Note: the PDK is modified. The flow below ran on IHP SG13G2 with a modified .lib file, in which the cells' delays, pin capacitances and power were randomly rescaled. The results are therefore not those of the original IHP SG13G2. The other PDK files (.lef, .gds, wire RC) are unchanged.

[src/rtl/discrete_gated_vco_voice.sv]
// discrete_gated_vco_voice: one gated voice. It has a square LFO, a two-rate VCO,
// a slewed ADSR-style envelope, a one-pole high-pass and asymmetric output shaping.
// All state advances only on the audio_clk_en sample strobe.
// Ports:
//   clk, I_RSTn (async active-low), audio_clk_en (sample strobe),
//   gate (voice enable), busy (FSM not IDLE), env_out (envelope), out (audio).
// Build option: DISCRETE_VOICE_SATURATE_EN clamps the shaped output to W bits.
// Without it, the shaped output wraps in two's complement.
module discrete_gated_vco_voice #(
    parameter int W            = 16,
    parameter int PHASE_BITS   = 24,
    parameter int ENV_LEVEL    = 6826,
    parameter int ATTACK_STEP  = 64,
    parameter int RELEASE_STEP = 16,
    parameter int LFO_HALF     = 1200,
    parameter int VCO_INC_HI   = 139810,
    parameter int VCO_INC_LO   = 69905,
    parameter int HP_SHIFT     = 6
) (
    input  logic                clk,
    input  logic                I_RSTn,
    input  logic                audio_clk_en,
    input  logic                gate,
    output logic                busy,
    output logic signed [W-1:0] env_out,
    output logic signed [W-1:0] out
);

    localparam int XW = W + 2;
    localparam int CW = (LFO_HALF > 1) ? $clog2(LFO_HALF) : 1;

    localparam logic [W-1:0] K_LEVEL = W'(ENV_LEVEL);
    localparam logic [W-1:0] K_ATK   = W'(ATTACK_STEP);
    localparam logic [W-1:0] K_REL   = W'(RELEASE_STEP);

    localparam logic [CW-1:0] K_CNT_LAST = CW'(LFO_HALF - 1);

    localparam logic [PHASE_BITS-1:0] K_INC_HI = PHASE_BITS'(VCO_INC_HI);
    localparam logic [PHASE_BITS-1:0] K_INC_LO = PHASE_BITS'(VCO_INC_LO);

    typedef enum logic [1:0] {
        S_IDLE,
        S_ATTACK,
        S_SUSTAIN,
        S_RELEASE
    } state_t;

    state_t r_state;
    state_t w_state_nxt;
    state_t w_st_att;
    state_t w_st_rel;

    logic r_busy;
    logic w_busy_nxt;
    logic w_restart;

    logic [W-1:0] r_env;
    logic [W-1:0] w_env_nxt;
    logic [W-1:0] w_env_up;
    logic [W-1:0] w_env_att;
    logic [W-1:0] w_env_rel;

    logic [CW-1:0]         r_lfo_cnt;
    logic                  r_lfo;
    logic [PHASE_BITS-1:0] r_phase;
    logic                  w_vco_sq;

    logic [W-1:0]         r_voice;
    logic signed [XW-1:0] r_lp;
    logic signed [XW-1:0] r_hp;
    logic signed [XW-1:0] w_diff;
    logic signed [XW-1:0] w_lp_nxt;
    logic signed [W-1:0]  r_out;
    logic signed [W-1:0]  w_out_nxt;

    // Envelope candidates. The envelope never exceeds ENV_LEVEL < 2^(W-1),
    // so unsigned W-bit arithmetic cannot overflow here.
    assign w_env_up  = r_env + K_ATK;
    assign w_env_att = (w_env_up >= K_LEVEL) ? K_LEVEL : w_env_up;
    assign w_env_rel = (r_env > K_REL) ? (r_env - K_REL) : '0;

    // The state entered on this strobe follows from where the envelope lands.
    assign w_st_att = (w_env_att == K_LEVEL) ? S_SUSTAIN : S_ATTACK;
    assign w_st_rel = (w_env_rel == '0) ? S_IDLE : S_RELEASE;

    always_ff @(posedge clk or negedge I_RSTn) begin
        if (!I_RSTn) begin
            r_state <= S_IDLE;
            r_busy  <= 1'b0;
        end else if (audio_clk_en) begin
            r_state <= w_state_nxt;
            r_busy  <= w_busy_nxt;
        end
    end

    always_comb begin
        w_state_nxt = r_state;
        unique case (r_state)
            S_IDLE:    w_state_nxt = gate ? w_st_att : S_IDLE;
            S_ATTACK:  w_state_nxt = gate ? w_st_att : w_st_rel;
            S_SUSTAIN: w_state_nxt = gate ? w_st_att : w_st_rel;
            S_RELEASE: w_state_nxt = gate ? w_st_att : w_st_rel;
        endcase
    end

    // The envelope takes the action of the state being entered. A retrigger
    // therefore climbs on the same tick, and a gate drop falls on the same tick.
    always_comb begin
        w_env_nxt  = '0;
        w_busy_nxt = (w_state_nxt != S_IDLE);
        w_restart  = (r_state == S_IDLE) && gate;
        unique case (w_state_nxt)
            S_IDLE:    w_env_nxt = '0;
            S_ATTACK:  w_env_nxt = w_env_att;
            S_SUSTAIN: w_env_nxt = w_env_att;
            S_RELEASE: w_env_nxt = w_env_rel;
        endcase
    end

    assign w_vco_sq = r_phase[PHASE_BITS-1];

    // The high-pass output is the input minus its one-pole low-pass.
    assign w_diff   = $signed({2'b00, r_voice}) - r_lp;
    assign w_lp_nxt = r_lp + (w_diff >>> HP_SHIFT);

    function automatic logic signed [XW-1:0] f_shape(
        input logic signed [XW-1:0] y
    );
        if (y > 0) begin
            return y + (y >>> 1);
        end
        return (y >>> 1) + (y >>> 2);
    endfunction

`ifdef DISCRETE_VOICE_SATURATE_EN
    localparam logic signed [XW-1:0] K_MAX = XW'((2 ** (W - 1)) - 1);
    localparam logic signed [XW-1:0] K_MIN = ~K_MAX;

    logic signed [XW-1:0] w_shp;

    assign w_shp = f_shape(r_hp);

    always_comb begin
        w_out_nxt = w_shp[W-1:0];
        if (w_shp > K_MAX) begin
            w_out_nxt = K_MAX[W-1:0];
        end else if (w_shp < K_MIN) begin
            w_out_nxt = K_MIN[W-1:0];
        end
    end
`else
    assign w_out_nxt = W'(f_shape(r_hp));
`endif

    always_ff @(posedge clk or negedge I_RSTn) begin
        if (!I_RSTn) begin
            r_env     <= '0;
            r_lfo_cnt <= '0;
            r_lfo     <= 1'b1;
            r_phase   <= '0;
            r_voice   <= '0;
            r_lp      <= '0;
            r_hp      <= '0;
            r_out     <= '0;
        end else if (audio_clk_en) begin
            r_env <= w_env_nxt;
            if (w_restart) begin
                r_lfo_cnt <= '0;
                r_lfo     <= 1'b1;
                r_phase   <= '0;
            end else begin
                r_phase <= r_phase + (r_lfo ? K_INC_HI : K_INC_LO);
                if (r_state != S_IDLE) begin
                    if (r_lfo_cnt == K_CNT_LAST) begin
                        r_lfo_cnt <= '0;
                        r_lfo     <= ~r_lfo;
                    end else begin
                        r_lfo_cnt <= r_lfo_cnt + CW'(1);
                    end
                end
            end
            r_voice <= w_vco_sq ? r_env : '0;
            r_lp    <= w_lp_nxt;
            r_hp    <= w_diff;
            r_out   <= w_out_nxt;
        end
    end

    assign busy    = r_busy;
    assign env_out = r_env;
    assign out     = r_out;

endmodule

[config.mk]
export PLATFORM = ihp-sg13g2
export DESIGN_NAME = discrete_gated_vco_voice
export DESIGN_NICKNAME = d
export VERILOG_FILES = /design/src/rtl/discrete_gated_vco_voice.sv
export SDC_FILE = /design/constraint.sdc
export NUM_CORES = 1
export LEC_CHECK = 0
export CELL_PAD_IN_SITES_DETAIL_PLACEMENT = 1
export CELL_PAD_IN_SITES_GLOBAL_PLACEMENT = 1
export CORE_UTILIZATION = 45
export DETAILED_ROUTE_END_ITERATION = 16
export DONT_BUFFER_PORTS = 1
export LIB_FILES = /design/modified/sg13g2_stdcell_typ_1p20V_25C.lib
export PLACE_DENSITY_LB_ADDON = 0.2
export REMOVE_ABC_BUFFERS = 1
export SYNTH_ARGS = -nofsm -noshare
export SYNTH_HDL_FRONTEND = slang
export SYNTH_SLANG_ARGS = --single-unit
[constraint.sdc]
create_clock -name clk -period 2.2 [get_ports clk]
set_input_delay 0.33 -clock clk [delete_from_list [all_inputs] [get_ports clk]]
set_output_delay 0.33 -clock clk [all_outputs]
set_load 0.03 [all_outputs]
[ihp-sg13g2_excerpts/config.mk]
# From ihp-sg13g2/config.mk (excerpt)
# The design's config.mk overrides what is set with ?=.
export DONT_USE_CELLS += \
sg13g2_lgcp_1 \
sg13g2_sighold \
sg13g2_slgcp_1 \
sg13g2_dfrbp_2
export CORE_MARGIN ?= 17.5
export PLACE_DENSITY ?= 0.65
export MIN_ROUTING_LAYER    ?= Metal2
export MAX_ROUTING_LAYER    ?= Metal5
[ihp-sg13g2_excerpts/tech.lef]
# From ihp-sg13g2/lef/sg13g2_tech.lef (excerpt)
LAYER Metal2
  TYPE ROUTING ;
  DIRECTION VERTICAL ;
  PITCH 0.48 ;
  WIDTH 0.20 ;
END Metal2
LAYER Metal3
  TYPE ROUTING ;
  DIRECTION HORIZONTAL ;
  PITCH 0.42 ;
  WIDTH 0.20 ;
END Metal3
LAYER Metal4
  TYPE ROUTING ;
  DIRECTION VERTICAL ;
  PITCH 0.48 ;
  WIDTH 0.20 ;
END Metal4
LAYER Metal5
  TYPE ROUTING ;
  DIRECTION HORIZONTAL ;
  PITCH 0.42 ;
  WIDTH 0.20 ;
END Metal5
# From ihp-sg13g2/lef/sg13g2_stdcell.lef (excerpt)
SITE CoreSite
  CLASS CORE ;
  SIZE 0.48 BY 3.78 ;
END CoreSite
[ihp-sg13g2_excerpts/setRC.tcl]
# From ihp-sg13g2/setRC.tcl (excerpt)
# kohm/um and pF/um, for estimates until the routed wires are extracted.
set_layer_rc -layer Metal2 -resistance 2.53519E-03 -capacitance 1.69121E-04
set_layer_rc -layer Metal3 -resistance 1.54329E-03 -capacitance 1.82832E-04
set_layer_rc -layer Metal4 -resistance 6.31424E-04 -capacitance 1.66454E-04
set_layer_rc -layer Metal5 -resistance 6.84051E-04 -capacitance 8.57431E-05
set_wire_rc -signal -resistance 2.07259E-03 -capacitance 1.73072E-04
set_wire_rc -clock -resistance 2.48603E-03 -capacitance 1.44812E-04
[ihp-sg13g2_excerpts/modified/cells.lib]
/* Modified .lib (not the original IHP SG13G2 values) */
/* Excerpt of the modified library that the flow read. It holds, for a selection of cell families,
   the type with the most total area after synthesis of run 1. It also covers part of the worst
   setup path after layout of run 1. Delay tables are given for some arcs of that path, cut to the
   rows and columns near its slews and loads. Where several tables fit an arc's edges, the slowest
   sets its delay; tables that set no delay on this path are left out. Further tables are examples,
   with their first few index points only. Everything else is left out. */
/* /design/modified/sg13g2_stdcell_typ_1p20V_25C.lib (modified) */
library (sg13g2_stdcell_typ_1p20V_25C) {
  delay_model : table_lookup;
  capacitive_load_unit (1,pf);
  leakage_power_unit : "1pW";
  time_unit : "1ns";
  voltage_unit : "1V";
  input_threshold_pct_fall : 50;
  input_threshold_pct_rise : 50;
  nom_voltage : 1.2;
  output_threshold_pct_fall : 50;
  output_threshold_pct_rise : 50;
  slew_lower_threshold_pct_fall : 20;
  slew_lower_threshold_pct_rise : 20;
  slew_upper_threshold_pct_fall : 80;
  slew_upper_threshold_pct_rise : 80;
  power_lut_template (POWER_7x7ds1) {
    variable_1 : input_transition_time;
    variable_2 : total_output_net_capacitance;
  }
  lu_table_template (TIMING_DELAY_7x7ds1) {
    variable_1 : input_net_transition;
    variable_2 : total_output_net_capacitance;
  }
  power_lut_template (passive_POWER_7x1ds1) {
    variable_1 : input_transition_time;
  }
  cell (sg13g2_a21oi_1) {
    area : 9.072;
    cell_leakage_power : 84.713;
    pin (Y) {
      direction : "output";
      function : "!((A1*A2)+B1)";
    }
    pin (A1) {
      direction : "input";
      capacitance : 0.0030742;
    }
    pin (A2) {
      direction : "input";
      capacitance : 0.00311048;
    }
    pin (B1) {
      direction : "input";
      capacitance : 0.00293586;
    }
  }
  cell (sg13g2_a22oi_1) {
    area : 10.8486;
    pin (Y) {
      direction : "output";
      function : "!((A1*A2)+(B1*B2))";
      timing () {
        related_pin : "A1";
        timing_sense : negative_unate;
        timing_type : combinational;
        when : "(A2 * B1)";
        cell_fall (TIMING_DELAY_7x7ds1) {
          index_1 ("0.0186, 0.0966, 0.174");
          index_2 ("0.001, 0.0234");
          values ( \
            "0.024024, 0.0754218", \
            "0.0410865, 0.0981229", \
            "0.052092, 0.118324" \
          );
        }
      }
    }
    pin (A1) {
      direction : "input";
      capacitance : 0.00316568;
    }
    pin (A2) {
      direction : "input";
      capacitance : 0.0031576;
    }
    pin (B1) {
      direction : "input";
      capacitance : 0.00309863;
    }
    pin (B2) {
      direction : "input";
      capacitance : 0.0030757;
    }
  }
  cell (sg13g2_and2_1) {
    area : 9.072;
    cell_leakage_power : 167.884;
    pin (X) {
      direction : "output";
      function : "(A*B)";
    }
    pin (A) {
      direction : "input";
      capacitance : 0.00249171;
    }
    pin (B) {
      direction : "input";
      capacitance : 0.0024854;
    }
  }
  cell (sg13g2_and3_1) {
    area : 12.7008;
    pin (X) {
      direction : "output";
      function : "(A*B*C)";
      timing () {
        related_pin : "C";
        timing_sense : positive_unate;
        timing_type : combinational;
        cell_fall (TIMING_DELAY_7x7ds1) {
          index_1 ("0.0966, 0.174, 0.3294");
          index_2 ("0.001, 0.0234");
          values ( \
            "0.0699387, 0.10855", \
            "0.0868868, 0.126391", \
            "0.111771, 0.153406" \
          );
        }
      }
    }
    pin (A) {
      direction : "input";
      capacitance : 0.00248501;
    }
    pin (B) {
      direction : "input";
      capacitance : 0.00246412;
    }
    pin (C) {
      direction : "input";
      capacitance : 0.00247203;
    }
  }
  cell (sg13g2_buf_1) {
    area : 7.2576;
    cell_leakage_power : 100.388;
    pin (X) {
      direction : "output";
      function : "A";
      timing () {
        related_pin : "A";
        timing_sense : positive_unate;
        timing_type : combinational;
        cell_rise (TIMING_DELAY_7x7ds1) {
          index_1 ("0.0966, 0.174");
          index_2 ("0.0234, 0.039");
          values ( \
            "0.11789, 0.152371", \
            "0.134915, 0.169331" \
          );
        }
      }
    }
    pin (A) {
      direction : "input";
      capacitance : 0.00258026;
    }
  }
  cell (sg13g2_dfrbpq_1) {
    area : 48.9888;
    cell_leakage_power : 730.038;
    pin (Q) {
      direction : "output";
      function : "IQ";
      timing () {
        related_pin : "CLK";
        timing_sense : non_unate;
        timing_type : rising_edge;
        cell_rise (TIMING_DELAY_7x7ds1) {
          index_1 ("0.0186, 0.0966");
          index_2 ("0.0234, 0.039, 0.0648");
          values ( \
            "0.188323, 0.225141, 0.286231", \
            "0.220747, 0.257664, 0.318449" \
          );
        }
      }
    }
    pin (CLK) {
      direction : "input";
      capacitance : 0.00357289;
      internal_power () {
        rise_power (passive_POWER_7x1ds1) {
          index_1 ("0.0186, 0.0966");
          values ( \
            "0.0112677, 0.0108737" \
          );
        }
      }
    }
    pin (D) {
      direction : "input";
      capacitance : 0.00183131;
    }
    pin (RESET_B) {
      direction : "input";
      capacitance : 0.00656179;
    }
    ff (IQ,IQN) {
      clear : "RESET_B'";
      clocked_on : "CLK";
      next_state : "D";
    }
  }
  cell (sg13g2_inv_1) {
    area : 5.4432;
    cell_leakage_power : 53.5527;
    pin (Y) {
      direction : "output";
      function : "!(A)";
      timing () {
        related_pin : "A";
        timing_sense : negative_unate;
        timing_type : combinational;
        cell_rise (TIMING_DELAY_7x7ds1) {
          index_1 ("0.0186, 0.0966, 0.174");
          index_2 ("0.001, 0.0234, 0.039");
          values ( \
            "0.0158348, 0.0653706, 0.0986655", \
            "0.0306717, 0.0980818, 0.132703", \
            "0.0380837, 0.123993, 0.162652" \
          );
        }
      }
    }
    pin (A) {
      direction : "input";
      capacitance : 0.00266673;
    }
  }
  cell (sg13g2_mux2_1) {
    area : 18.144;
    cell_leakage_power : 238.949;
    pin (X) {
      direction : "output";
      function : "(!S*A0)+(S*A1)";
      timing () {
        related_pin : "A0";
        timing_sense : positive_unate;
        timing_type : combinational;
        cell_rise (TIMING_DELAY_7x7ds1) {
          index_1 ("0.0186, 0.0966, 0.174");
          index_2 ("0.001, 0.0234, 0.039");
          values ( \
            "0.0419918, 0.0795274, 0.103121", \
            "0.0608677, 0.0985802, 0.122225", \
            "0.0737127, 0.1119, 0.135621" \
          );
        }
      }
    }
    pin (A0) {
      direction : "input";
      capacitance : 0.00291958;
    }
    pin (A1) {
      direction : "input";
      capacitance : 0.00302884;
    }
    pin (S) {
      direction : "input";
      capacitance : 0.00530283;
    }
  }
  cell (sg13g2_nand2_1) {
    area : 7.2576;
    cell_leakage_power : 100.745;
    pin (Y) {
      direction : "output";
      function : "!(A*B)";
      internal_power () {
        related_pin : "B";
        rise_power (POWER_7x7ds1) {
          index_1 ("0.0186, 0.0966, 0.174");
          index_2 ("0.001, 0.0234, 0.039");
          values ( \
            "0.00168797, 0.00181564, 0.00179428", \
            "0.00155596, 0.00169785, 0.00170234", \
            "0.00165664, 0.00164448, 0.00167659" \
          );
        }
      }
    }
    pin (A) {
      direction : "input";
      capacitance : 0.00259734;
    }
    pin (B) {
      direction : "input";
      capacitance : 0.00268031;
    }
  }
  cell (sg13g2_nand4_1) {
    area : 10.8864;
    pin (Y) {
      direction : "output";
      function : "!(A*B*C*D)";
      timing () {
        related_pin : "B";
        timing_sense : negative_unate;
        timing_type : combinational;
        cell_fall (TIMING_DELAY_7x7ds1) {
          index_1 ("0.0186, 0.0966");
          index_2 ("0.001, 0.0234");
          values ( \
            "0.0576908, 0.20185", \
            "0.0786546, 0.227792" \
          );
        }
      }
    }
    pin (A) {
      direction : "input";
      capacitance : 0.00258393;
    }
    pin (B) {
      direction : "input";
      capacitance : 0.00270931;
    }
    pin (C) {
      direction : "input";
      capacitance : 0.00272616;
    }
    pin (D) {
      direction : "input";
      capacitance : 0.00269941;
    }
  }
  cell (sg13g2_nor2_1) {
    area : 7.2576;
    cell_leakage_power : 112.776;
    pin (Y) {
      direction : "output";
      function : "!(A+B)";
    }
    pin (A) {
      direction : "input";
      capacitance : 0.00377044;
    }
    pin (B) {
      direction : "input";
      capacitance : 0.00361963;
    }
  }
  cell (sg13g2_nor4_2) {
    area : 21.7728;
    pin (Y) {
      direction : "output";
      function : "!(A+B+C+D)";
      timing () {
        related_pin : "A";
        timing_sense : negative_unate;
        timing_type : combinational;
        cell_rise (TIMING_DELAY_7x7ds1) {
          index_1 ("0.0186, 0.0966, 0.174");
          index_2 ("0.001, 0.0468");
          values ( \
            "0.0722826, 0.250974", \
            "0.088829, 0.267878", \
            "0.0996541, 0.280575" \
          );
        }
      }
    }
    pin (A) {
      direction : "input";
      capacitance : 0.00714101;
    }
    pin (B) {
      direction : "input";
      capacitance : 0.00708928;
    }
    pin (C) {
      direction : "input";
      capacitance : 0.00703335;
    }
    pin (D) {
      direction : "input";
      capacitance : 0.00686212;
    }
  }
  cell (sg13g2_o21ai_1) {
    area : 9.072;
    cell_leakage_power : 93.7136;
    pin (Y) {
      direction : "output";
      function : "!((A1+A2)*B1)";
      timing () {
        related_pin : "A1";
        timing_sense : negative_unate;
        timing_type : combinational;
        cell_rise (TIMING_DELAY_7x7ds1) {
          index_1 ("0.0186, 0.0966");
          index_2 ("0.001, 0.0234");
          values ( \
            "0.035426, 0.118522", \
            "0.0505346, 0.135697" \
          );
        }
      }
      internal_power () {
        related_pin : "B1";
        rise_power (POWER_7x7ds1) {
          index_1 ("0.0186, 0.0966");
          index_2 ("0.001, 0.0234, 0.039");
          values ( \
            "0.00122556, 0.00159721, 0.00159169", \
            "0.00111457, 0.0014264, 0.00145461" \
          );
        }
      }
    }
    pin (A1) {
      direction : "input";
      capacitance : 0.00316926;
    }
    pin (A2) {
      direction : "input";
      capacitance : 0.00314016;
    }
    pin (B1) {
      direction : "input";
      capacitance : 0.00301705;
    }
  }
  cell (sg13g2_or3_1) {
    area : 12.7008;
    pin (X) {
      direction : "output";
      function : "(A+B+C)";
      timing () {
        related_pin : "B";
        timing_sense : positive_unate;
        timing_type : combinational;
        cell_fall (TIMING_DELAY_7x7ds1) {
          index_1 ("0.0186, 0.0966, 0.174");
          index_2 ("0.001, 0.0234, 0.039");
          values ( \
            "0.0717399, 0.113733, 0.134922", \
            "0.0875123, 0.129655, 0.151073", \
            "0.0992146, 0.142243, 0.163803" \
          );
        }
      }
    }
    pin (A) {
      direction : "input";
      capacitance : 0.0025164;
    }
    pin (B) {
      direction : "input";
      capacitance : 0.0024518;
    }
    pin (C) {
      direction : "input";
      capacitance : 0.00233099;
    }
  }
  cell (sg13g2_or4_1) {
    area : 14.5152;
    cell_leakage_power : 115.421;
    pin (X) {
      direction : "output";
      function : "(A+B+C+D)";
    }
    pin (A) {
      direction : "input";
      capacitance : 0.00251021;
    }
    pin (B) {
      direction : "input";
      capacitance : 0.00242224;
    }
    pin (C) {
      direction : "input";
      capacitance : 0.00239046;
    }
    pin (D) {
      direction : "input";
      capacitance : 0.00231082;
    }
  }
  cell (sg13g2_xnor2_1) {
    area : 14.5152;
    cell_leakage_power : 231.773;
    pin (Y) {
      direction : "output";
      function : "!(A^B)";
      timing () {
        related_pin : "A";
        timing_sense : non_unate;
        timing_type : combinational;
        cell_rise (TIMING_DELAY_7x7ds1) {
          index_1 ("0.0186, 0.0966, 0.174");
          index_2 ("0.001, 0.0234");
          values ( \
            "0.0271981, 0.0932075", \
            "0.0409689, 0.109291", \
            "0.0495236, 0.123184" \
          );
        }
      }
    }
    pin (A) {
      direction : "input";
      capacitance : 0.00663371;
    }
    pin (B) {
      direction : "input";
      capacitance : 0.00600421;
    }
  }
}
The following results are with the modified .lib, not the original.
Cells and area after synthesis of run 1, for the excerpt's cell types.
Instances and area: dfrbpq_1 (count 123, total area 6025.6 um^2); o21ai_1 (count 158, total area 1433.4 um^2); nand2_1 (count 119, total area 863.7 um^2); nor2_1 (count 112, total area 812.9 um^2); xnor2_1 (count 56, total area 812.9 um^2); a21oi_1 (count 84, total area 762.0 um^2); buf_1 (count 89, total area 645.9 um^2); inv_1 (count 88, total area 479.0 um^2); a22oi_1 (count 36, total area 390.5 um^2); mux2_1 (count 21, total area 381.0 um^2); and2_1 (count 27, total area 244.9 um^2); nand4_1 (count 22, total area 239.5 um^2); or4_1 (count 14, total area 203.2 um^2); nor4_2 (count 8, total area 174.2 um^2); or3_1 (count 11, total area 139.7 um^2); and3_1 (count 8, total area 101.6 um^2); types not in the excerpt (19) (count 318, total area 3469.1 um^2); total (count 1294, total area 17179.2 um^2).

Cell delays on the worst setup path of the routed design of run 1. Loads are pin plus wire capacitance. Wire resistance can move a delay away from a plain table lookup.

Path type: register -> register. Launch clock arrival: 0.2953 ns.

Arc by arc: dfrbpq_1 (timing arc CLK->Q, edge in and out rise->rise, input wire delay 0.0000 ns, input transition 0.0195 ns, fanout 6, load 0.0338 pF, cell delay 0.2130 ns, output arrival 0.5083 ns); nor2b_2 (timing arc A->Y, edge in and out rise->fall, input wire delay 0.0005 ns, input transition 0.1210 ns, fanout 7, load 0.0294 pF, cell delay 0.0641 ns, output arrival 0.5729 ns); or3_1 (timing arc B->X, edge in and out fall->fall, input wire delay 0.0002 ns, input transition 0.0486 ns, fanout 1, load 0.0056 pF, cell delay 0.0864 ns, output arrival 0.6595 ns); or4_1 (timing arc C->X, edge in and out fall->fall, input wire delay 0.0001 ns, input transition 0.0230 ns, fanout 4, load 0.0194 pF, cell delay 0.1334 ns, output arrival 0.7930 ns); a221oi_1 (timing arc A2->Y, edge in and out fall->rise, input wire delay 0.0003 ns, input transition 0.0548 ns, fanout 5, load 0.0317 pF, cell delay 0.2185 ns, output arrival 1.0117 ns); a221oi_1 (timing arc A2->Y, edge in and out rise->fall, input wire delay 0.0013 ns, input transition 0.2409 ns, fanout 2, load 0.0122 pF, cell delay 0.1019 ns, output arrival 1.1149 ns); nor4_2 (timing arc A->Y, edge in and out fall->rise, input wire delay 0.0001 ns, input transition 0.0732 ns, fanout 4, load 0.0195 pF, cell delay 0.1561 ns, output arrival 1.2711 ns); a22oi_1 (timing arc A1->Y, edge in and out rise->fall, input wire delay 0.0002 ns, input transition 0.1411 ns, fanout 2, load 0.0115 pF, cell delay 0.0765 ns, output arrival 1.3479 ns); nand2b_1 (timing arc A_N->Y, edge in and out fall->fall, input wire delay 0.0001 ns, input transition 0.0568 ns, fanout 8, load 0.0364 pF, cell delay 0.1844 ns, output arrival 1.5324 ns); and3_1 (timing arc C->X, edge in and out fall->fall, input wire delay 0.0006 ns, input transition 0.1734 ns, fanout 1, load 0.0047 pF, cell delay 0.0933 ns, output arrival 1.6262 ns); o21ai_1 (timing arc A1->Y, edge in and out fall->rise, input wire delay 0.0000 ns, input transition 0.0198 ns, fanout 1, load 0.0040 pF, cell delay 0.0469 ns, output arrival 1.6732 ns); a221oi_1 (timing arc A1->Y, edge in and out rise->fall, input wire delay 0.0000 ns, input transition 0.0404 ns, fanout 1, load 0.0051 pF, cell delay 0.0432 ns, output arrival 1.7164 ns); a22oi_1 (timing arc A2->Y, edge in and out fall->rise, input wire delay 0.0000 ns, input transition 0.0423 ns, fanout 4, load 0.0230 pF, cell delay 0.1076 ns, output arrival 1.8241 ns); buf_1 (timing arc A->X, edge in and out rise->rise, input wire delay 0.0007 ns, input transition 0.1199 ns, fanout 7, load 0.0348 pF, cell delay 0.1479 ns, output arrival 1.9726 ns); or3_1 (timing arc A->X, edge in and out rise->rise, input wire delay 0.0002 ns, input transition 0.1165 ns, fanout 1, load 0.0037 pF, cell delay 0.0677 ns, output arrival 2.0405 ns); a21o_1 (timing arc A1->X, edge in and out rise->rise, input wire delay 0.0000 ns, input transition 0.0168 ns, fanout 1, load 0.0044 pF, cell delay 0.0489 ns, output arrival 2.0895 ns); nand4_1 (timing arc B->Y, edge in and out rise->fall, input wire delay 0.0000 ns, input transition 0.0178 ns, fanout 1, load 0.0055 pF, cell delay 0.0863 ns, output arrival 2.1758 ns).

Data arrival time: 2.1759 ns. Data required time: 2.3784 ns. Path slack: 0.2026 ns.

The following results are with the modified .lib, not the original.
==> results_dict.tcl, run 1 <==
set metrics [dict create \
    grt_max_degree 135 \
    yosysMostFrequentCell "o21ai_1" \
    clockBufferDepth 3 \
    max_slew_margin_pct 89.7 \
    cp_cell_sequence "nor2b_2 > or3_1 > or4_1 > a221oi_1 > a221oi_1 > nor4_2 > a22oi_1 > nand2b_1 > and3_1 > o21ai_1 > a221oi_1 > a22oi_1 > buf_1 > or3_1 > a21o_1 > nand4_1" \
    fanout_violations 1 \
    fmax_mhz 501 \
    totalWireLength_um 35100 \
    fp.dieW_um 230 \
    synth_seq_cells 123 \
    yosys_warnings 1 \
    fin_crit_sh_pct 90.8 \
    min_path_type "in2reg" \
    synth.area.top_cells "dfrbpq_1 (35%), o21ai_1 (8.3%), nand2_1 (5.0%), nor2_1 (4.7%), xnor2_1 (4.7%)" \
    synthesis.area_um2 17200 \
    fp.dieH_um 230 \
    areaGrowthSynthToFinish_pct 6.11 \
    cts_buffers 49 \
    cp_max_fo 8 \
    place_hpwl_um 24800 \
    rsz0062_at_grt "false" \
    crit_top_cell "a221oi_1" \
    critPathArrivalTime_ns 2.18 \
    ys_top_cells_by_count "o21ai_1 (158), dfrbpq_1 (123), nand2_1 (119)" \
    cap_violations 0 \
    synthCells 1294 \
    cts_hold_buf 0 \
    fillers 2651 \
    avgViaCountPerCell 6.84 \
    portBuffers 0 \
    hold_viol 0 \
    row_count 51 \
    endpoint_kind "flip-flop" \
    grt_pass1_vias 9156 \
    cts_sinks 123 \
    drtIter0Drc 478 \
    synth.avg_cell_area_um2 13.3 \
    tapCellCount 0 \
    core_um2 37600 \
    diodes 0 \
    cts_tree "done" \
    gp_congestion 0.466 \
    setup_tns_ns 0 \
    synth.distinct_cells 35 \
    route.detailed.drc 0 \
    ys.flop_type "dfrbpq_1" \
    worstSetupPathType "reg2reg" \
    io-pin-count 37 \
    clockRootBuffer "buf_8" \
    skew_ns 0.00484 \
    layout-drive-gt1-share_pct 5.57 \
    wl_per_cell_um 27.1 \
    gr-total-overflow 0 \
    clkTransAtPathRegs_ns 0.02 \
    ys_seq_area_share_pct 35.1 \
    setup_viol 0 \
    slowest_delay_ns 0.22 \
    antenna_found_initial 0 \
    cts_resized 0 \
    grt_pass1_wl_um 57700 \
    htreeDepth 5 \
    ant_nets 0 \
    grt_usage_pct 8.96 \
    clk_latency_ns 0.30 \
    cts_setup_buffers 0 \
    drv_slew 0 \
    worst_pin_slew_ns 0.259 \
    layout.nets 1293 \
    path_buf_inv 1 \
    dieArea_um2 53100 \
    synth_top_area_share_pct 35.1 \
    period_needed_ns 2.00 \
    start_util_pct 45.7 \
    cp-start-kind "flip-flop" \
    dr.pass1.iters 5 \
    required_ns 2.38 \
    yosys.area.top_type "dfrbpq_1" \
    dr_total_vias 8842 \
    critical-path-top-delay-family "simple AND/OR/NAND/NOR gates" \
    status "finished with violations" \
    violations "fanout limit" \
    slowest_stage "a221oi_1" \
]
-- kinds of logic (layout without fill, tap and decap cells) --
kind of cell	after synthesis	after routing	synth area share (%)
AND/OR/NAND/NOR	532	532	28.0
AO/OA/AOI/OAI	346	346	20.4
buffers and inverters	200	198	8.23
flip-flops	123	123	35.1
XOR/XNOR	72	72	6.08
multiplexers	21	21	2.22
-- layout by cell type (no fill, tap or decap), drive strengths merged --
cell,netlist,routed
nand4,22,22
and3,9,9
mux2,21,21
nand3,63,63
dfrbpq,123,123
and2,27,27
buf,112,110
nand3b,9,9
nor3,45,45
a21oi,87,87
or2,15,15
o21ai,158,158
xnor2,56,56
or4,14,14
nand2,120,120
nor4,25,25
or3,11,11
nand2b,30,30
and4,5,5
a22oi,36,36
nor2b,24,24
inv,88,88
xor2,16,16
nor2,113,113
a21o,34,34
a221oi,31,31
-- per-stage QoR --
step | worst slack (ns) | utilization (%) | hold WS, ns | instance area [um^2] | std cells
6_report | 0.203 | 48.5 | 0.0964 | 18200 | 1292
4_1_cts | 0.190 | 48.5 | 0.0767 | 18200 | 1292
3_5_place_dp | 0.235 | 44.3 | 0.220 | 16700 | 1238
5_1_grt | 0.0225 | 48.5 | 0.0694 | 18200 | 1292
3_3_place_gp | 0.306 | 44.3 | 0.217 | 16700 | 1238
2_1_floorplan | 0.563 | - | 0.206 | 16200 | 1182
-- per-layer routing --
metal | track usage [%] | vias to the layer above | routed length (um)
Metal5 | 0 | - | 12
Metal4 | 0 | 2 | 667
Metal3 | 13.9 | 136 | 15200
Metal2 | 22.8 | 4132 | 19100
Metal1 | - | 4572 | -
-- area by class of cell --
cell class | count | area (um^2) | share of cell area, %
multi-input combinational | 971 | 9740 | 53.4
sequential | 123 | 6030 | 33.1
clock buffer | 54 | 1580 | 8.65
inverter | 88 | 479 | 2.63
timing repair buffer | 56 | 406 | 2.23
-- state kept, by name, indices dropped and copies added, names as in the netlist --
signal / cells
r_phase: 24
r_hp: 18
r_lp: 18
env_out: 16
out: 16
r_voice: 16
r_lfo_cnt: 11
r_state: 2
busy: 1
r_lfo: 1
-- worst paths after layout --
path / from / to / slack (ns) / cells after the start
max: r_voice[5] / r_lp[16] / 0.20 / 16
min: gate / env_out[3] / 0.1 / 2
max reg2reg: r_voice[5] / r_lp[16] / 0.20 / 16
min reg2reg: r_phase[3] / r_phase[3] / 0.22 / 1
max in group asynchronous: I_RSTn / r_hp[3] / 1.99 / 0
min in group asynchronous: I_RSTn / r_phase[7] / 0.13 / 0
Power of run 1 is not shown: default switching activity piles up to over one toggle a cycle in this logic, so the estimate is an artifact.
==> inputs of run 2 (changes only) <==
--- a/config.mk
+++ b/config.mk
@@ -7,7 +7,7 @@
 export LEC_CHECK = 0
 export CELL_PAD_IN_SITES_DETAIL_PLACEMENT = 1
 export CELL_PAD_IN_SITES_GLOBAL_PLACEMENT = 1
-export CORE_UTILIZATION = 45
+export CORE_UTILIZATION = 35
 export DETAILED_ROUTE_END_ITERATION = 16
 export DONT_BUFFER_PORTS = 1
 export LIB_FILES = /design/modified/sg13g2_stdcell_typ_1p20V_25C.lib
The following results are with the modified .lib, not the original.
==> run 2 against run 1 <==
Sequential share of layout area fell by 0.072 points; global-route usage fell by 1.5 points; register-to-register slack improved by 0.02 ns; count of clock-buffer cells in the layout did not move; non-clock buffer count rose by 5; sequential cell count did not move; the run still ends with fanout limit unresolved; first-iteration DRC count fell by 11%; fmax rose by 1.0%; design area rose by 0.19%; highest routed layer unchanged; final cell count rose by 0.39%; clock skew rose by 0.019 ns; via count barely moved.
==> results_dict.tcl, run 2 (synthesis gave the netlist of run 1 again) <==
set metrics [dict create \
    cts_hold_buf 0 \
    wl_metal3_um 16100 \
    clockRootBuffer "buf_8" \
    layout.nets 1298 \
    cts_buffers 49 \
    status "finished with violations" \
    drv_slew 0 \
    io-pin-count 37 \
    critPathArrivalTime_ns 2.17 \
    cts_sinks 123 \
    violations "fanout limit" \
    start_util_pct 35.4 \
    r2r_setup_slack_ns 0.22 \
    grt_usage_pct 7.44 \
    fanout_violations 1 \
    endpoint_kind "flip-flop" \
    layout_common_cells "o21ai_1 (158), dfrbpq_1 (123), nand2_1 (119)" \
    portBuffers 0 \
    hold_ws_ns 0.0945 \
    core_um2 48500 \
    cap_violations 0 \
    route.detailed.drc 0 \
    wl_per_cell_um 28.2 \
    worstSetupPathType "reg2reg" \
    skew_ns 0.0235 \
    ant_nets 0 \
    clockBufferDepth 3 \
    fillers 3501 \
    multi_input_area_um2 9740 \
    place_hpwl_um 25800 \
    largest_reg_flops 24 \
    avgViaCountPerCell 6.82 \
    cts_tree "done" \
    cp_max_fo 8 \
    required_ns 2.39 \
    fp.dieH_um 257 \
    diodes 0 \
    layout.cells.most_common "o21ai_1" \
    areaGrowthSynthToFinish_pct 6.32 \
    hold_start "gate" \
    dr_total_vias 8849 \
    slowest_delay_ns 0.23 \
    crit_top_cell "o21ai_1" \
    seq_area_um2 6030 \
    dr_wl_metal4_um 477 \
    r2r-end "r_lp[15]" \
    cp-start-kind "flip-flop" \
    clk_latency_ns 0.31 \
    grt_max_degree 135 \
    period_needed_ns 1.98 \
    tapCellCount 0 \
    r2r-start "r_lp[0]" \
    antenna_found_initial 0 \
    min_to "env_out[1]" \
    gr-total-overflow 0 \
    r2r_cells 17 \
    layout-drive-gt1-share_pct 5.47 \
    drtIter0Drc 425 \
    min_path_type "in2reg" \
    grt_pass1_wl_um 59500 \
    worst_pin_slew_ns 0.278 \
    totalWireLength_um 36600 \
    setup_viol 0 \
    fp.dieW_um 257 \
    setup_tns_ns 0 \
    grt_pass1_vias 9261 \
    cp_cell_sequence "nor2b_2 > o21ai_1 > a221oi_1 > o21ai_1 > buf_1 > a21o_1 > a21o_1 > nor4_2 > nor3_1 > nor2_1 > nand4_1 > a221oi_1 > a22oi_1 > buf_1 > nor4_1 > o21ai_1 > xnor2_1" \
    dr.pass1.iters 6 \
    htreeDepth 5 \
    clkTransAtPathRegs_ns 0.02 \
    fmax_mhz 506 \
    slowest_stage "dfrbpq_1" \
    dieArea_um2 65800 \
    whs_path_depth 2 \
    fin_crit_sh_pct 89.9 \
    rsz0062_at_grt "false" \
    hold_viol 0 \
    reg_top3 "r_phase x24, r_hp x18, r_lp x18" \
    wl_metal2_um 20000 \
    gp_congestion 0.456 \
    top_register "r_phase" \
    row_count 58 \
    max_slew_margin_pct 88.9 \
]
run 2: changes by cell type in the layout (fill, tap and decap cells not counted):
| cell | change |
|---|---|
| dfrbpq_2 | -1 |
| dfrbpq_1 | +1 |
| buf_1 | +5 |
run 2: how the worst max path moves through the flow:
stage	from	to	slack (ns)	cells past startpoint
5_1_grt	r_lp[0]	r_lp[15]	0.01	17
2_1_floorplan	r_lfo	r_phase[23]	0.56	15
3_5_place_dp	r_lp[0]	r_lp[15]	0.20	17
4_1_cts	r_lp[0]	r_lp[15]	0.19	17
3_3_place_gp	r_lp[0]	r_lp[15]	0.25	17
6_report	r_lp[0]	r_lp[15]	0.22	17
run 2: area by class of cell:
| type | count | area share [%] |
|---|---|---|
| clock buffers | 54 | 8.63 |
| repair buffers | 61 | 2.42 |
| inverters | 88 | 2.62 |
| multi-input cells | 971 | 53.3 |
| flip-flops and latches | 123 | 33.0 |
run 2: worst max-delay path: cells and delay by family, from the launching register on:
family,cells,cell delay (ns)
AO/OA/AOI/OAI,8,0.69
AND/OR/NAND/NOR,6,0.66
buffers and inverters,2,0.24
flip-flops,1,0.23
XOR/XNOR,1,0.04
run 2: what timing repair did:
item,CTS,global route
gates resized for setup,0,0
hold endpoints to repair,0,0
setup buffers,0,3
endpoints found under the setup margin,0,2
run 2: through the flow:
stage	setup slack (ns)	instance area [um^2]	instances	util (%)
floorplan	0.563	16200	1182	-
global placement	0.254	16700	1240	34.4
detailed placement	0.199	16700	1240	34.4
CTS	0.190	18200	1294	37.6
global route	0.0136	18300	1297	37.7
finish	0.223	18300	1297	37.7
run 2: layer usage:
layer,up-vias,share of wire [%],GRT usage (%)
Metal1,4585,-,-
Metal2,4160,55,18.4
Metal3,102,44,11.9
Metal4,2,1.3,0.105
Metal5,-,0.036,0
Power of run 2 is left out for the same reason.
==> inputs of run 3 (changes only) <==
--- a/config.mk
+++ b/config.mk
@@ -5,9 +5,10 @@
 export SDC_FILE = /design/constraint.sdc
 export NUM_CORES = 1
 export LEC_CHECK = 0
+export CAP_MARGIN = 20
 export CELL_PAD_IN_SITES_DETAIL_PLACEMENT = 1
 export CELL_PAD_IN_SITES_GLOBAL_PLACEMENT = 1
-export CORE_UTILIZATION = 35
+export CORE_UTILIZATION = 40
 export DETAILED_ROUTE_END_ITERATION = 16
 export DONT_BUFFER_PORTS = 1
 export LIB_FILES = /design/modified/sg13g2_stdcell_typ_1p20V_25C.lib
==> constraint.sdc (replaced) <==
create_clock -name clk -period 2 [get_ports clk]
set_input_delay 0.3 -clock clk [delete_from_list [all_inputs] [get_ports clk]]
set_output_delay 0.3 -clock clk [all_outputs]
set_load 0.03 [all_outputs]
The following results are with the modified .lib, not the original.
==> run 3 against run 2 <==
The run still ends with fanout limit unresolved; count of clock-buffer cells in the layout did not move; critical endpoint unchanged; non-clock buffer count rose by 11; sequential share of layout area shrank 0.18 points; die area shrank 11%; hold slack got worse by 0.031 ns; critical path type unchanged; critical path depth stayed put.
==> results_dict.tcl, run 3 (synthesis gave the netlist of run 1 again) <==
set metrics [dict create \
    start_util_pct 40.7 \
    endpoint_kind "flip-flop" \
    crit_path_end "r_lp[15]" \
    dr_wl_metal4_um 368 \
    grt_usage_pct 8.27 \
    cts_hold_buf 0 \
    largest_reg_flops 24 \
    worst_pin_slew_ns 0.265 \
    route.detailed.drc 0 \
    hold_ws_ns 0.0633 \
    required_ns 2.20 \
    cp-start-kind "flip-flop" \
    hold_viol 0 \
    totalWireLength_um 36000 \
    clkTransAtPathRegs_ns 0.02 \
    cts_sinks 123 \
    areaGrowthSynthToFinish_pct 6.94 \
    startpoint "r_lp[1]" \
    fillers 3050 \
    slowest_stage "dfrbpq_1" \
    tapCellCount 0 \
    dr.pass1.iters 4 \
    grt_pass1_wl_um 58800 \
    dp.cells 1248 \
    drv_slew 0 \
    skew_ns 0.00679 \
    max_slew_margin_pct 89.4 \
    cts_tree "done" \
    row_count 54 \
    cap_violations 0 \
    drtIter0Drc 424 \
    slowest_delay_ns 0.21 \
    r2r_setup_slack_ns 0.19 \
    violations "fanout limit" \
    critPathArrivalTime_ns 2.01 \
    clk_latency_ns 0.30 \
    path_buf_inv 2 \
    wl_per_cell_um 27.5 \
    cp_max_fo 6 \
    min_path_type "in2reg" \
    fp.dieH_um 242 \
    io-pin-count 37 \
    ant_nets 0 \
    layout-drive-gt1-share_pct 6.04 \
    setup_viol 0 \
    layout.nets 1309 \
    r2r-start "r_lp[1]" \
    clockRootBuffer "buf_8" \
    avgViaCountPerCell 6.80 \
    cts_buffers 49 \
    layout_common_cells "o21ai_1 (158), dfrbpq_1 (122), nand2_1 (119)" \
    portBuffers 0 \
    fin_crit_sh_pct 90.7 \
    cp_cell_sequence "nor2b_1 > o21ai_1 > a221oi_1 > or4_1 > nand4_1 > nor2_1 > nor4_2 > o21ai_1 > a21o_1 > nand4_1 > buf_1 > a221oi_1 > a22oi_1 > buf_1 > nor4_1 > o21ai_1 > xnor2_1" \
    dr_total_vias 8888 \
    htreeDepth 5 \
    status "finished with violations" \
    place_hpwl_um 25400 \
    grt_max_degree 135 \
    fp.dieW_um 242 \
    final_cells 1308 \
    period_needed_ns 1.81 \
    setup_tns_ns 0 \
    diodes 0 \
    worstSetupPathType "reg2reg" \
    layout.cells.most_common "o21ai_1" \
    crit_top_cell "o21ai_1" \
    antenna_found_initial 0 \
    critical-path-top-delay-family "simple AND/OR/NAND/NOR gates" \
    wl_metal3_um 15700 \
    gr-total-overflow 0 \
    dieArea_um2 58700 \
    r2r-end "r_lp[15]" \
    top_register "r_phase" \
    clockBufferDepth 3 \
    wl_metal2_um 19900 \
    gp_congestion 0.463 \
    r2r_cells 17 \
    core_um2 42200 \
    reg_top3 "r_phase x24, r_hp x18, r_lp x18" \
    fanout_violations 1 \
    grt_pass1_vias 9302 \
    fmax_mhz 551 \
    crit_cells 17 \
]
## run 3: cell types whose count changed in the layout (fill, tap and decap cells not counted)
cell,before,now
buf_1,61,68
buf_2,0,4
a21oi_1,84,83
a21oi_2,3,4
dfrbpq_1,123,122
dfrbpq_2,0,1
nand2b_1,30,29
nand2b_2,0,1
nor3_1,45,44
nor3_2,0,1
## run 3: final cells by class
class | count | area [um^2] | share of cell area (%)
timing repair buffer | 72 | 530 | 2.88
clock buffer | 54 | 1580 | 8.58
sequential | 123 | 6030 | 32.8
inverter | 88 | 479 | 2.61
multi-input combinational | 971 | 9760 | 53.1
## run 3: worst min path at each step
| stage | startpoint | end | slack, ns | cells past startpoint |
|---|---|---|---|---|
| after floorplan | r_phase[20] | r_phase[20] | 0.21 | 1 |
| after global placement | r_phase[22] | r_phase[22] | 0.22 | 1 |
| after detailed placement | r_phase[3] | r_phase[3] | 0.22 | 1 |
| after CTS | gate | env_out[1] | 0.04 | 2 |
| after global routing | gate | env_out[1] | 0.03 | 2 |
| final | gate | env_out[1] | 0.06 | 2 |
## run 3: per-layer routing
| metal | global-route usage [%] | share of wire [%] |
|---|---|---|
| Metal5 | 0 | 0 |
| Metal4 | 0 | 1.0 |
| Metal3 | 12.9 | 44 |
| Metal2 | 20.9 | 55 |
## run 3: what timing repair did
action / 4_1_cts / 5_1_grt
resized for setup: 0 / 6
endpoints found under the setup margin: 0 / 7
setup buffers: 0 / 6
## run 3: metrics by stage
stage	area, um^2	worst slack (ns)	util, %
3_5_place_dp	16700	0.0568	39.6
6_report	18400	0.187	43.5
3_3_place_gp	16700	0.110	39.6
4_1_cts	18300	0.0286	43.3
5_1_grt	18400	-0.00638	43.5
2_1_floorplan	16200	0.363	-
Power of run 3 is left out for the same reason.
